[config.mk]
export PLATFORM = asap7
export DESIGN_NAME = fetch_sequencer
export DESIGN_NICKNAME = d
export VERILOG_FILES = /design/src/rtl/fetch_sequencer.sv
export SDC_FILE = /design/constraint.sdc
export NUM_CORES = 1
export LEC_CHECK = 0
export BUFFER_PORTS_ARGS = -buffer_cell BUFx2_ASAP7_75t_R
export CAP_MARGIN = 20
export CORE_ASPECT_RATIO = 1.75
export CORE_MARGIN = 1
export CORE_UTILIZATION = 50
export CORNER = WC
export DETAILED_ROUTE_END_ITERATION = 10
export PLACE_DENSITY = 0.79
export SLEW_MARGIN = 0
export SYNTH_ARGS = -nofsm -noshare
export SYNTH_HDL_FRONTEND = slang
export SYNTH_SLANG_ARGS = --single-unit
[constraint.sdc]
# times in ps, capacitances in fF
create_clock -name clk -period 880 [get_ports clk]
set_clock_uncertainty 5 [all_clocks]
set_input_delay 88 -clock clk [delete_from_list [all_inputs] [get_ports clk]]
set_output_delay 88 -clock clk [all_outputs]
set_load 5 [all_outputs]
[src/rtl/fetch_sequencer.sv]
// Multi-cycle fetch/PC controller: owns the PC, fetches over a req/gnt/rvalid
// handshake, hands the instruction to execute and selects the next PC.
module fetch_sequencer #(
    parameter logic [31:0] RESET_PC  = 32'h0000_0000,
    parameter logic [31:0] NOP_INSTR = 32'h0000_0013
) (
    input  logic        clk,
    input  logic        rst_n,
    output logic        imem_req,
    output logic [31:0] imem_addr,
    input  logic        imem_gnt,
    input  logic        imem_rvalid,
    input  logic [31:0] imem_rdata,
    output logic [31:0] instr,
    output logic        instr_valid,
    input  logic        ex_done,
    input  logic        NextPCSrc,
    input  logic [31:0] br_target,
    input  logic        halt,
    output logic [31:0] pc,
    output logic [31:0] instret,
    output logic        misalign_trap,
    output logic        halted
);

    typedef enum logic [2:0] {
        S_IDLE,
        S_FETCH,
        S_WAIT,
        S_EXEC,
        S_HALT,
        S_TRAP
    } state_t;

    state_t      state_q, state_d;
    logic [31:0] pc_q, pc_d;
    logic [31:0] instr_q, instr_d;
    logic [31:0] instret_q, instret_d;
    logic        trap_q, trap_d;
    logic [31:0] cand;

    always_ff @(posedge clk) begin
        if (!rst_n) begin
            state_q   <= S_IDLE;
            pc_q      <= RESET_PC;
            instr_q   <= NOP_INSTR;
            instret_q <= 32'd0;
            trap_q    <= 1'b0;
        end else begin
            state_q   <= state_d;
            pc_q      <= pc_d;
            instr_q   <= instr_d;
            instret_q <= instret_d;
            trap_q    <= trap_d;
        end
    end

    always_comb begin
        state_d   = state_q;
        pc_d      = pc_q;
        instr_d   = instr_q;
        instret_d = instret_q;
        trap_d    = trap_q;
        // Bit 0 of any taken target is discarded, matching the jalr rule.
        cand      = NextPCSrc ? (br_target & ~32'h1) : (pc_q + 32'd4);
        case (state_q)
            S_IDLE: begin
                state_d = halt ? S_HALT : S_FETCH;
            end
            S_FETCH: begin
                if (imem_gnt) begin
                    state_d = S_WAIT;
                end
            end
            S_WAIT: begin
                if (imem_rvalid) begin
                    instr_d = imem_rdata;
                    state_d = S_EXEC;
                end
            end
            S_EXEC: begin
                if (ex_done) begin
                    if (NextPCSrc && br_target[1]) begin
                        trap_d  = 1'b1;
                        state_d = S_TRAP;
                    end else begin
                        pc_d      = cand;
                        instret_d = instret_q + 32'd1;
                        instr_d   = NOP_INSTR;
                        state_d   = halt ? S_HALT : S_FETCH;
                    end
                end
            end
            S_HALT: begin
                if (!halt) begin
                    state_d = S_FETCH;
                end
            end
            S_TRAP: begin
                state_d = S_TRAP;
            end
            default: begin
                state_d = S_IDLE;
            end
        endcase
    end

    assign imem_req      = (state_q == S_FETCH);
    assign imem_addr     = pc_q;
    assign instr         = instr_q;
    assign instr_valid   = (state_q == S_EXEC);
    assign pc            = pc_q;
    assign instret       = instret_q;
    assign misalign_trap = trap_q;
    assign halted        = (state_q == S_HALT);

endmodule
==> flow_summary.toml, run 1 <==
[run_status]
outcome = "completed"

[grt]
grt_max_degree = 64
grt_pass1_wl_um = 2960
grt_pass1_vias = 6355
track_usage_pct = 10.1
overflow = 0

[synthesis]
synth_comb_area_leader = "simple AND/OR/NAND/NOR gates"
syn_area_sq_um = 82.3
syn_avg_cell_area_sq_um = 0.116
synthSimpleGateAreaFrac_pct = 28.0
yosysSeqAreaShare_pct = 35.1
synth-compound-area-share_pct = 20.3
synth_adder_area_share_pct = 0
synth.distinct_cells = 31
yosys_warnings = 1
ys_ff_latch = 99
synth_xor_area_share_pct = 2.53
synthCells = 708

[clocking]
cts_tree = "done"
postCtsSetupRepairBufs = 0
path_clk_slew_ps = 48
h-tree-depth = 3
numClockSinks = 99
cts_root_buffer = "BUFx4"
ctsResizeCount = 0
postCtsHoldBufs = 0
insertion_delay_ps = 101
numCtsBuffers = 9
cts_buffer_depth = 2

[setup_path]
cpPeakStageDelay_ps = 166
cp-end-kind = "flop"
reg2reg_depth = 5
worstPathMaxFanout = 19
critical_path_class = "flop to flop"
crit_cells = 5
crit_path_top_delay_cell = "AND5x1"
r2r-end = "imem_addr[4]"
cp-endpoint = "imem_addr[4]"
r2r_slack_ps = 281
path_delay_family = "simple AND/OR/NAND/NOR gates"
crit_path_cell_trace = "INVx1 > AND5x1 > AND2x2 > AO32x1 > OA21x2"
crit_start = "state_q[0]"
critPathBufInv = 1
cp.required_ps = 953
start_kind = "flop"
crit-reg2reg-launch = "state_q[0]"
cp.arrival_ps = 672

[routing]
wl_per_cell_um = 1.99
wl_m4_um = 198
m2Wirelength_um = 645
first_iter_violations = 147
drt_pass1_iterations = 3
routed_wl_um = 1920
dr_wl_m3_um = 971
dr_total_vias = 6806
drtAntennaViolNets = 0
vias_per_cell = 7.05
route.detailed.drc = 0

[hold_path]
hold_path_class = "input port to flop"
hp-start = "br_target[3]"

[floorplan]
initial_core_util_pct = 50.9
die_area_sq_um = 222
die_h_um = 19.0
coreArea_sq_um = 162
die_w_um = 11.7
num_rows = 62
ios = 203

[sta]
clock.fmax_mhz = 1670
relSlewSlack_pct = 13.9
rsz0062_at_grt = "no"
layout_min_cycle_time_ps = 599
maxSlewViolCount = 0
timing.final.hold_violations = 0
post-route-period-util_pct = 68.1
worst-slew-pin-transition_ps = 276
tns_ps = 0
finalSetupViolCount = 0

[final_layout]
n_antenna_cell = 0
finalNetCount = 908
drive_above_1_share_pct = 40.2
final_cell_mix = "202 x BUFx2, 117 x INVx1, 99 x DFFHQNx1, 59 x AND2x2, 49 x AO32x1"
area_growth_pct = 17.9
final_common_cell = "BUFx2"
stdcell_count = 965

[pwr]
ir_worst_vdd_mv = 1.18
pwr_density_cell_mw_per_mm2 = 2650
p_leak_nw = 1330

[flow_run]
drv_cap = 0

[placed_design]
place_inst = 950
dp_hpwl_um = 1420
gp_congestion = 0.574
port_buffers = 199
==> state kept, by name, indices dropped and copies added, names as in the netlist <==
| signal | count |
|---|---|
| state_q | 3 |
| imem_addr | 31 |
| instr | 32 |
| misalign_trap | 1 |
| instret | 32 |
==> final cells by class <==
type,count,area (sq um)
tie cells,2,0.0875
inverters,117,5.12
clock buffers,10,1.36
multi-input cells,404,41.8
fillers,955,64.7
well taps,124,3.62
flip-flops and latches,99,28.9
clock inverters,5,1.27
repair buffers,204,14.9
==> worst min-delay path, delay by kind of cell <==
| kind | cells | cell delay [ps] |
|---|---|---|
| buffers and inverters | 2 | 37 |
| AOI/OAI and AO/OA | 1 | 14 |
==> routing by layer <==
metal	vias to the layer above	part of all wire (%)	track usage, %
M4	113	10	3.61
M2	3573	34	20.4
M1	2682	-	-
M7	-	0	0
M6	0	0	0
M3	438	51	21.4
M5	0	5.3	3.86
==> through the flow <==
| step | hold slack (ps) | util [%] | power, mW | instance area [sq um] | setup WS (ps) |
|---|---|---|---|---|---|
| after floorplan | 88.1 | - | 0.182 | 82.4 | 379 |
| after global placement | 90.6 | 58.4 | 0.193 | 94.4 | 250 |
| after detailed placement | 90.0 | 58.4 | 0.194 | 94.4 | 249 |
| after CTS | 4.86 | 60.0 | 0.258 | 97.1 | 281 |
| after global routing | 2.74 | 60.0 | 0.264 | 97.1 | 251 |
| final | 8.35 | 60.0 | 0.257 | 97.1 | 281 |
==> synth_stat cells <==
cell type,count,area (sq um)
OR4x1,33,3.37
AO22x1,1,0.131
DFFHQNx1,99,28.9
AND3x1,25,2.19
AND2x2,59,5.16
OA211x2,10,1.17
BUFx3,4,0.350
OA31x2,1,0.219
INVx1,117,5.12
BUFx6f,1,0.146
OR3x1,32,2.80
AND5x1,4,0.467
NOR3x1,6,0.962
AO21x1,46,4.02
NOR2x1,12,1.05
BUFx2,82,5.98
AO221x1,3,0.437
AO32x1,49,5.72
OAI21x1,9,1.05
OR5x1,20,2.33
NAND2x1,21,1.84
TIELOx1,1,0.0437
AOI21x1,5,0.583
AND4x2,1,0.117
XNOR2x2,13,2.08
AND4x1,13,1.33
OR2x2,11,0.962
AOI211x1,3,0.525
AO31x2,3,0.700
NAND3x1,3,0.481
OA21x2,21,2.14
==> kinds of logic after synthesis <==
group	after synthesis
buf+inv	204
other cells	1
xor+xnor	13
flops	99
simple gates	240
compound gates	151
==> worst min path at each step <==
| stage | endpoint | slack, ps | depth (start not counted) |
|---|---|---|---|
| 2_1_floorplan | instr[0] | 88 | 2 |
| 3_5_place_dp | instr[0] | 90 | 2 |
| 6_report | imem_addr[3] | 8 | 3 |
| 4_1_cts | imem_addr[3] | 5 | 3 |
| 3_3_place_gp | instr[1] | 91 | 2 |
| 5_1_grt | imem_addr[3] | 3 | 3 |
==> power by group <==
| group | switching [mW] | internal [mW] |
|---|---|---|
| logic | 0.0386 | 0.0284 |
| clock network | 0.0406 | 0.0275 |
| registers | 0.00583 | 0.115 |
Note: power is estimated with default switching activity, not from simulation.
==> run 2: changes to the inputs <==
CORE_UTILIZATION = 48   (was 50)
clock period = 510 ps   (was 880 ps; I/O delays follow)
==> run 2 against run 1 <==
Compared with the run above:
- via count grew 5.8%
- die area grew 3.6%
- core utilization grew 1.2 points
- sequential cell count is the same
- sequential share of layout area shrank 1.5 points
- clock power grew 74%
- routed wire length grew 5.8%
==> flow_summary.toml, run 2 (synthesized netlist as in run 1, its figures left out) <==
[grt]
track_usage_pct = 10.4
overflow = 0
grt_pass1_vias = 6716
grt_max_degree = 44
grt_pass1_wl_um = 3100

[routing]
drtAntennaViolNets = 0
route.detailed.drc = 0
first_iter_violations = 195
drt_pass1_iterations = 4
vias_per_cell = 6.95
dr_total_vias = 7204
routed_wl_um = 2030
wl_per_cell_um = 1.96

[sta]
timing.final.hold_violations = 0
layout_min_cycle_time_ps = 480
finalSetupViolCount = 0
rsz0062_at_grt = "no"
relSlewSlack_pct = 49.5
clock.fmax_mhz = 2080
worst-slew-pin-transition_ps = 162
tns_ps = 0
post-route-period-util_pct = 94.1
maxSlewViolCount = 0

[floorplan]
die_w_um = 11.9
die_h_um = 19.3
initial_core_util_pct = 49.2
coreArea_sq_um = 167
num_rows = 63
ios = 203
die_area_sq_um = 230

[run_status]
outcome = "completed"

[hold_path]
hp-start = "imem_rdata[2]"
hold_path_end = "instr[2]"
hold_path_class = "input port to flop"
hold_depth = 3

[pwr]
p_switching_mw = 0.149
ir_worst_vdd_mv = 2.32
pwr_density_cell_mw_per_mm2 = 4430
p_leak_nw = 1420
seqPwrFrac_pct = 45.1
combPwrFrac_pct = 28.7
p_int_mw = 0.303
p_clk_share_pct = 26.2
switching_share_pct = 32.8

[final_layout]
finalNetCount = 976
stdcell_count = 1036
n_antenna_cell = 0
utilization_pct = 61.2
final_common_cell = "BUFx2"
area_growth_pct = 24.3
design_area_sq_um = 102
drive_above_1_share_pct = 44.8
final_cell_mix = "266 x BUFx2, 117 x INVx1, 99 x DFFHQNx1, 59 x AND2x2, 49 x AO32x1"
nFillCells = 947

[setup_path]
crit-reg2reg-launch = "imem_addr[6]"
r2r_slack_ps = 30
cp.required_ps = 580
r2r-end = "imem_addr[20]"
cp-end-kind = "flop"
reg2reg_depth = 6
critical_path_class = "flop to flop"
critPathBufInv = 1
cp.arrival_ps = 550
start_kind = "flop"
worstPathMaxFanout = 16
crit_path_cell_trace = "OR5x1 > OR4x1 > BUFx6f > OR3x1 > NAND3x1 > AND4x1"
cpPeakStageDelay_ps = 96
crit_path_top_delay_cell = "DFFHQNx1"
path_delay_family = "simple AND/OR/NAND/NOR gates"

[clocking]
h-tree-depth = 3
path_clk_slew_ps = 50
postCtsSetupRepairBufs = 0
numClockSinks = 99
cts_tree = "done"
cts_root_buffer = "BUFx4"
cts_buffer_depth = 2
insertion_delay_ps = 98
numCtsBuffers = 9

[flow_run]
drv_cap = 0

[placed_design]
placed_area_sq_um = 96.8
place_inst = 981
gp_congestion = 0.560
port_buffers = 199
dp_hpwl_um = 1510
run 2: per-stage QoR:
stage	setup WS (ps)	total power [mW]	hold WS (ps)
2_1_floorplan	8.58	0.314	52.9
6_report	30.1	0.453	6.62
5_1_grt	8.91	0.466	0.613
4_1_cts	13.6	0.454	0.303
3_5_place_dp	25.0	0.339	82.8
3_3_place_gp	27.6	0.338	83.3
run 2: tightest hold or removal path, delay by kind of cell:
kind                   cells  cell delay, ps
AO/OA/AOI/OAI              1              32
buffers and inverters      1              23
AND/OR/NAND/NOR            1              28
run 2: repair_timing:
item                                    CTS  global route
hold buffers                             30             9
endpoints found under the setup margin    0             1
resized for setup                         0             1
endpoints found under the hold margin    29             9
run 2: power groups by stage:
stage / Sequential (mW) / Combinational, mW / Clock, mW
3_3_place_gp: 0.213 / 0.125 / 0
2_1_floorplan: 0.211 / 0.102 / 0
3_5_place_dp: 0.213 / 0.126 / 0
4_1_cts: 0.205 / 0.129 / 0.120
6_report: 0.205 / 0.130 / 0.119
5_1_grt: 0.205 / 0.136 / 0.125
run 2: cell type report:
type                    count  area (sq um)  share of cell area [%]
well taps                 126          3.67                    3.59
tie cells                   2        0.0875                  0.0855
repair buffers            272          20.1                    19.6
clock inverters             5          1.22                    1.20
clock buffers              11          1.47                    1.44
inverters                 117          5.12                    5.00
multi-input cells         404          41.8                    40.9
flip-flops and latches     99          28.9                    28.2
run 2: worst max-delay path by stage:
stage | startpoint | to | slack (ps) | cells after the start
final | imem_addr[6] | imem_addr[20] | 30 | 6
after global routing | instret[8] | instret[26] | 9 | 5
after CTS | instret[8] | instret[26] | 14 | 5
after detailed placement | instret[8] | instret[26] | 25 | 5
after global placement | instret[8] | instret[26] | 28 | 5
after floorplan | imem_addr[4] | imem_addr[31] | 9 | 7
run 2: metal layers:
metal	routed length (um)	global-route usage (%)	vias up
M7	0	0	-
M6	0	0	0
M5	107	3.97	0
M4	188	2.62	120
M3	1040	22.2	481
M2	691	21.6	3784
M1	-	-	2819
==> run 3: changes to the inputs <==
==> constraint.sdc (replaced) <==
# times in ps, capacitances in fF
create_clock -name clk -period 510 [get_ports clk]
set_clock_uncertainty 5 [all_clocks]
set_input_delay 76.5 -clock clk [delete_from_list [all_inputs] [get_ports clk]]
set_output_delay 76.5 -clock clk [all_outputs]
set_load 5 [all_outputs]
==> run 3 against run 2 <==
Compared with the run above:
- critical path depth shrank 2
- fmax shrank 2.3%
- final area shrank 2.7%
- die area is the same
==> flow_summary.toml, run 3 (synthesized netlist as in run 1, its figures left out) <==
[final_layout]
stdcell_count = 999
drive_above_1_share_pct = 42.5
area_growth_pct = 21.0
utilization_pct = 59.6
finalNetCount = 940
final_common_cell = "BUFx2"
final_cell_mix = "230 x BUFx2, 117 x INVx1, 98 x DFFHQNx1, 59 x AND2x2, 49 x AO32x1"
n_antenna_cell = 0
design_area_sq_um = 99.6

[routing]
first_iter_violations = 191
routed_wl_um = 1930
vias_per_cell = 6.82
dr_total_vias = 6818
wl_per_cell_um = 1.93
drt_pass1_iterations = 4
drtAntennaViolNets = 0
route.detailed.drc = 0

[clocking]
path_clk_slew_ps = 51
cts_buffer_depth = 2
cts_tree = "done"
h-tree-depth = 3
cts_root_buffer = "BUFx4"
numClockSinks = 99
numCtsBuffers = 9
postCtsSetupRepairBufs = 0
insertion_delay_ps = 100

[placed_design]
gp_congestion = 0.566
port_buffers = 199
place_ws_ps = 22.6
dp_hpwl_um = 1490
placed_area_sq_um = 96.9
place_inst = 983

[floorplan]
coreArea_sq_um = 167
die_h_um = 19.3
initial_core_util_pct = 49.2
num_rows = 63
ios = 203
die_area_sq_um = 230
die_w_um = 11.9

[sta]
worst-slew-pin-transition_ps = 151
timing.final.hold_violations = 0
fin_ws_ps = 19.0
clock.fmax_mhz = 2040
post-route-period-util_pct = 96.3
layout_min_cycle_time_ps = 491
tns_ps = 0
maxSlewViolCount = 0
rsz0062_at_grt = "no"
relSlewSlack_pct = 52.9
finalSetupViolCount = 0

[hold_path]
hold_path_class = "input port to flop"
hold_path_end = "instr[26]"
hold_depth = 3
hp-start = "imem_rdata[26]"

[setup_path]
reg2reg_depth = 6
worstPathMaxFanout = 9
cp.required_ps = 429
critical_path_class = "flop to output pin"
start_kind = "flop"
r2r-end = "imem_addr[29]"
cp-end-kind = "output pin"
cp.arrival_ps = 409
r2r_slack_ps = 20
crit-reg2reg-launch = "imem_addr[6]"

[run_status]
outcome = "completed"

[pwr]
p_leak_nw = 1390
ir_worst_vdd_mv = 2.02
pwr_density_cell_mw_per_mm2 = 4490

[grt]
grt_max_degree = 44
grt_pass1_vias = 6469
grt_pass1_wl_um = 3020
track_usage_pct = 10.1
overflow = 0

[flow_run]
drv_cap = 0
[run 3: worst max-delay path, stage by stage (launching register included)]
cell and delay (ps):
DFFHQNx2 127, INVx1 36, BUFx2 45, AND3x1 52, BUFx2 50
[run 3: worst max-delay path by stage]
stage	startpoint	end	slack, ps
2_1_floorplan	imem_addr[4]	imem_addr[31]	9
3_3_place_gp	instret[8]	instret[26]	24
3_5_place_dp	instret[8]	instret[26]	23
4_1_cts	instret[8]	instret[26]	12
5_1_grt	state_q[1]	instr_valid	1
6_report	state_q[1]	instr_valid	19
[run 3: cell type report]
type                            count  area [sq um]
Clock buffer                       10          1.36
Clock inverter                      5          1.27
Fill cell                         944          67.5
Inverter                          117          5.12
Multi-Input combinational cell    404          41.8
Sequential cell                    99          28.9
Tap cell                          126          3.67
Tie cell                            2        0.0875
Timing Repair Buffer              236          17.4
[run 3: power breakdown]
part | leakage (nW) | switching, mW | internal (mW) | total [mW]
Combinational | 1100 | 0.0710 | 0.0527 | 0.125
Sequential | 253 | 0.00673 | 0.198 | 0.205
Clock | 35.7 | 0.0692 | 0.0475 | 0.117
Total | 1390 | 0.147 | 0.299 | 0.447
[run 3: metrics by stage]
| step | total power [mW] | hold WS, ps |
|---|---|---|
| after floorplan | 0.314 | 78.4 |
| after global placement | 0.338 | 91.0 |
| after detailed placement | 0.338 | 92.1 |
| after CTS | 0.448 | 19.0 |
| after global routing | 0.461 | 11.7 |
| final | 0.447 | 20.2 |
[run 3: routing by layer]
metal / track usage (%) / vias to the layer above / wire length, um
M1: - / 2746 / -
M7: 0 / - / 0
M4: 2.92 / 116 / 187
M6: 0 / 0 / 0
M3: 21.0 / 436 / 977
M5: 4.24 / 0 / 125
M2: 20.9 / 3520 / 642
[run 3: what timing repair did]
| action | in CTS | in global routing |
|---|---|---|
| setup endpoints to repair | 0 | 2 |
| gates resized for setup | 0 | 1 |
| hold buffers | 1 | 0 |
| endpoints found under the hold margin | 1 | 0 |
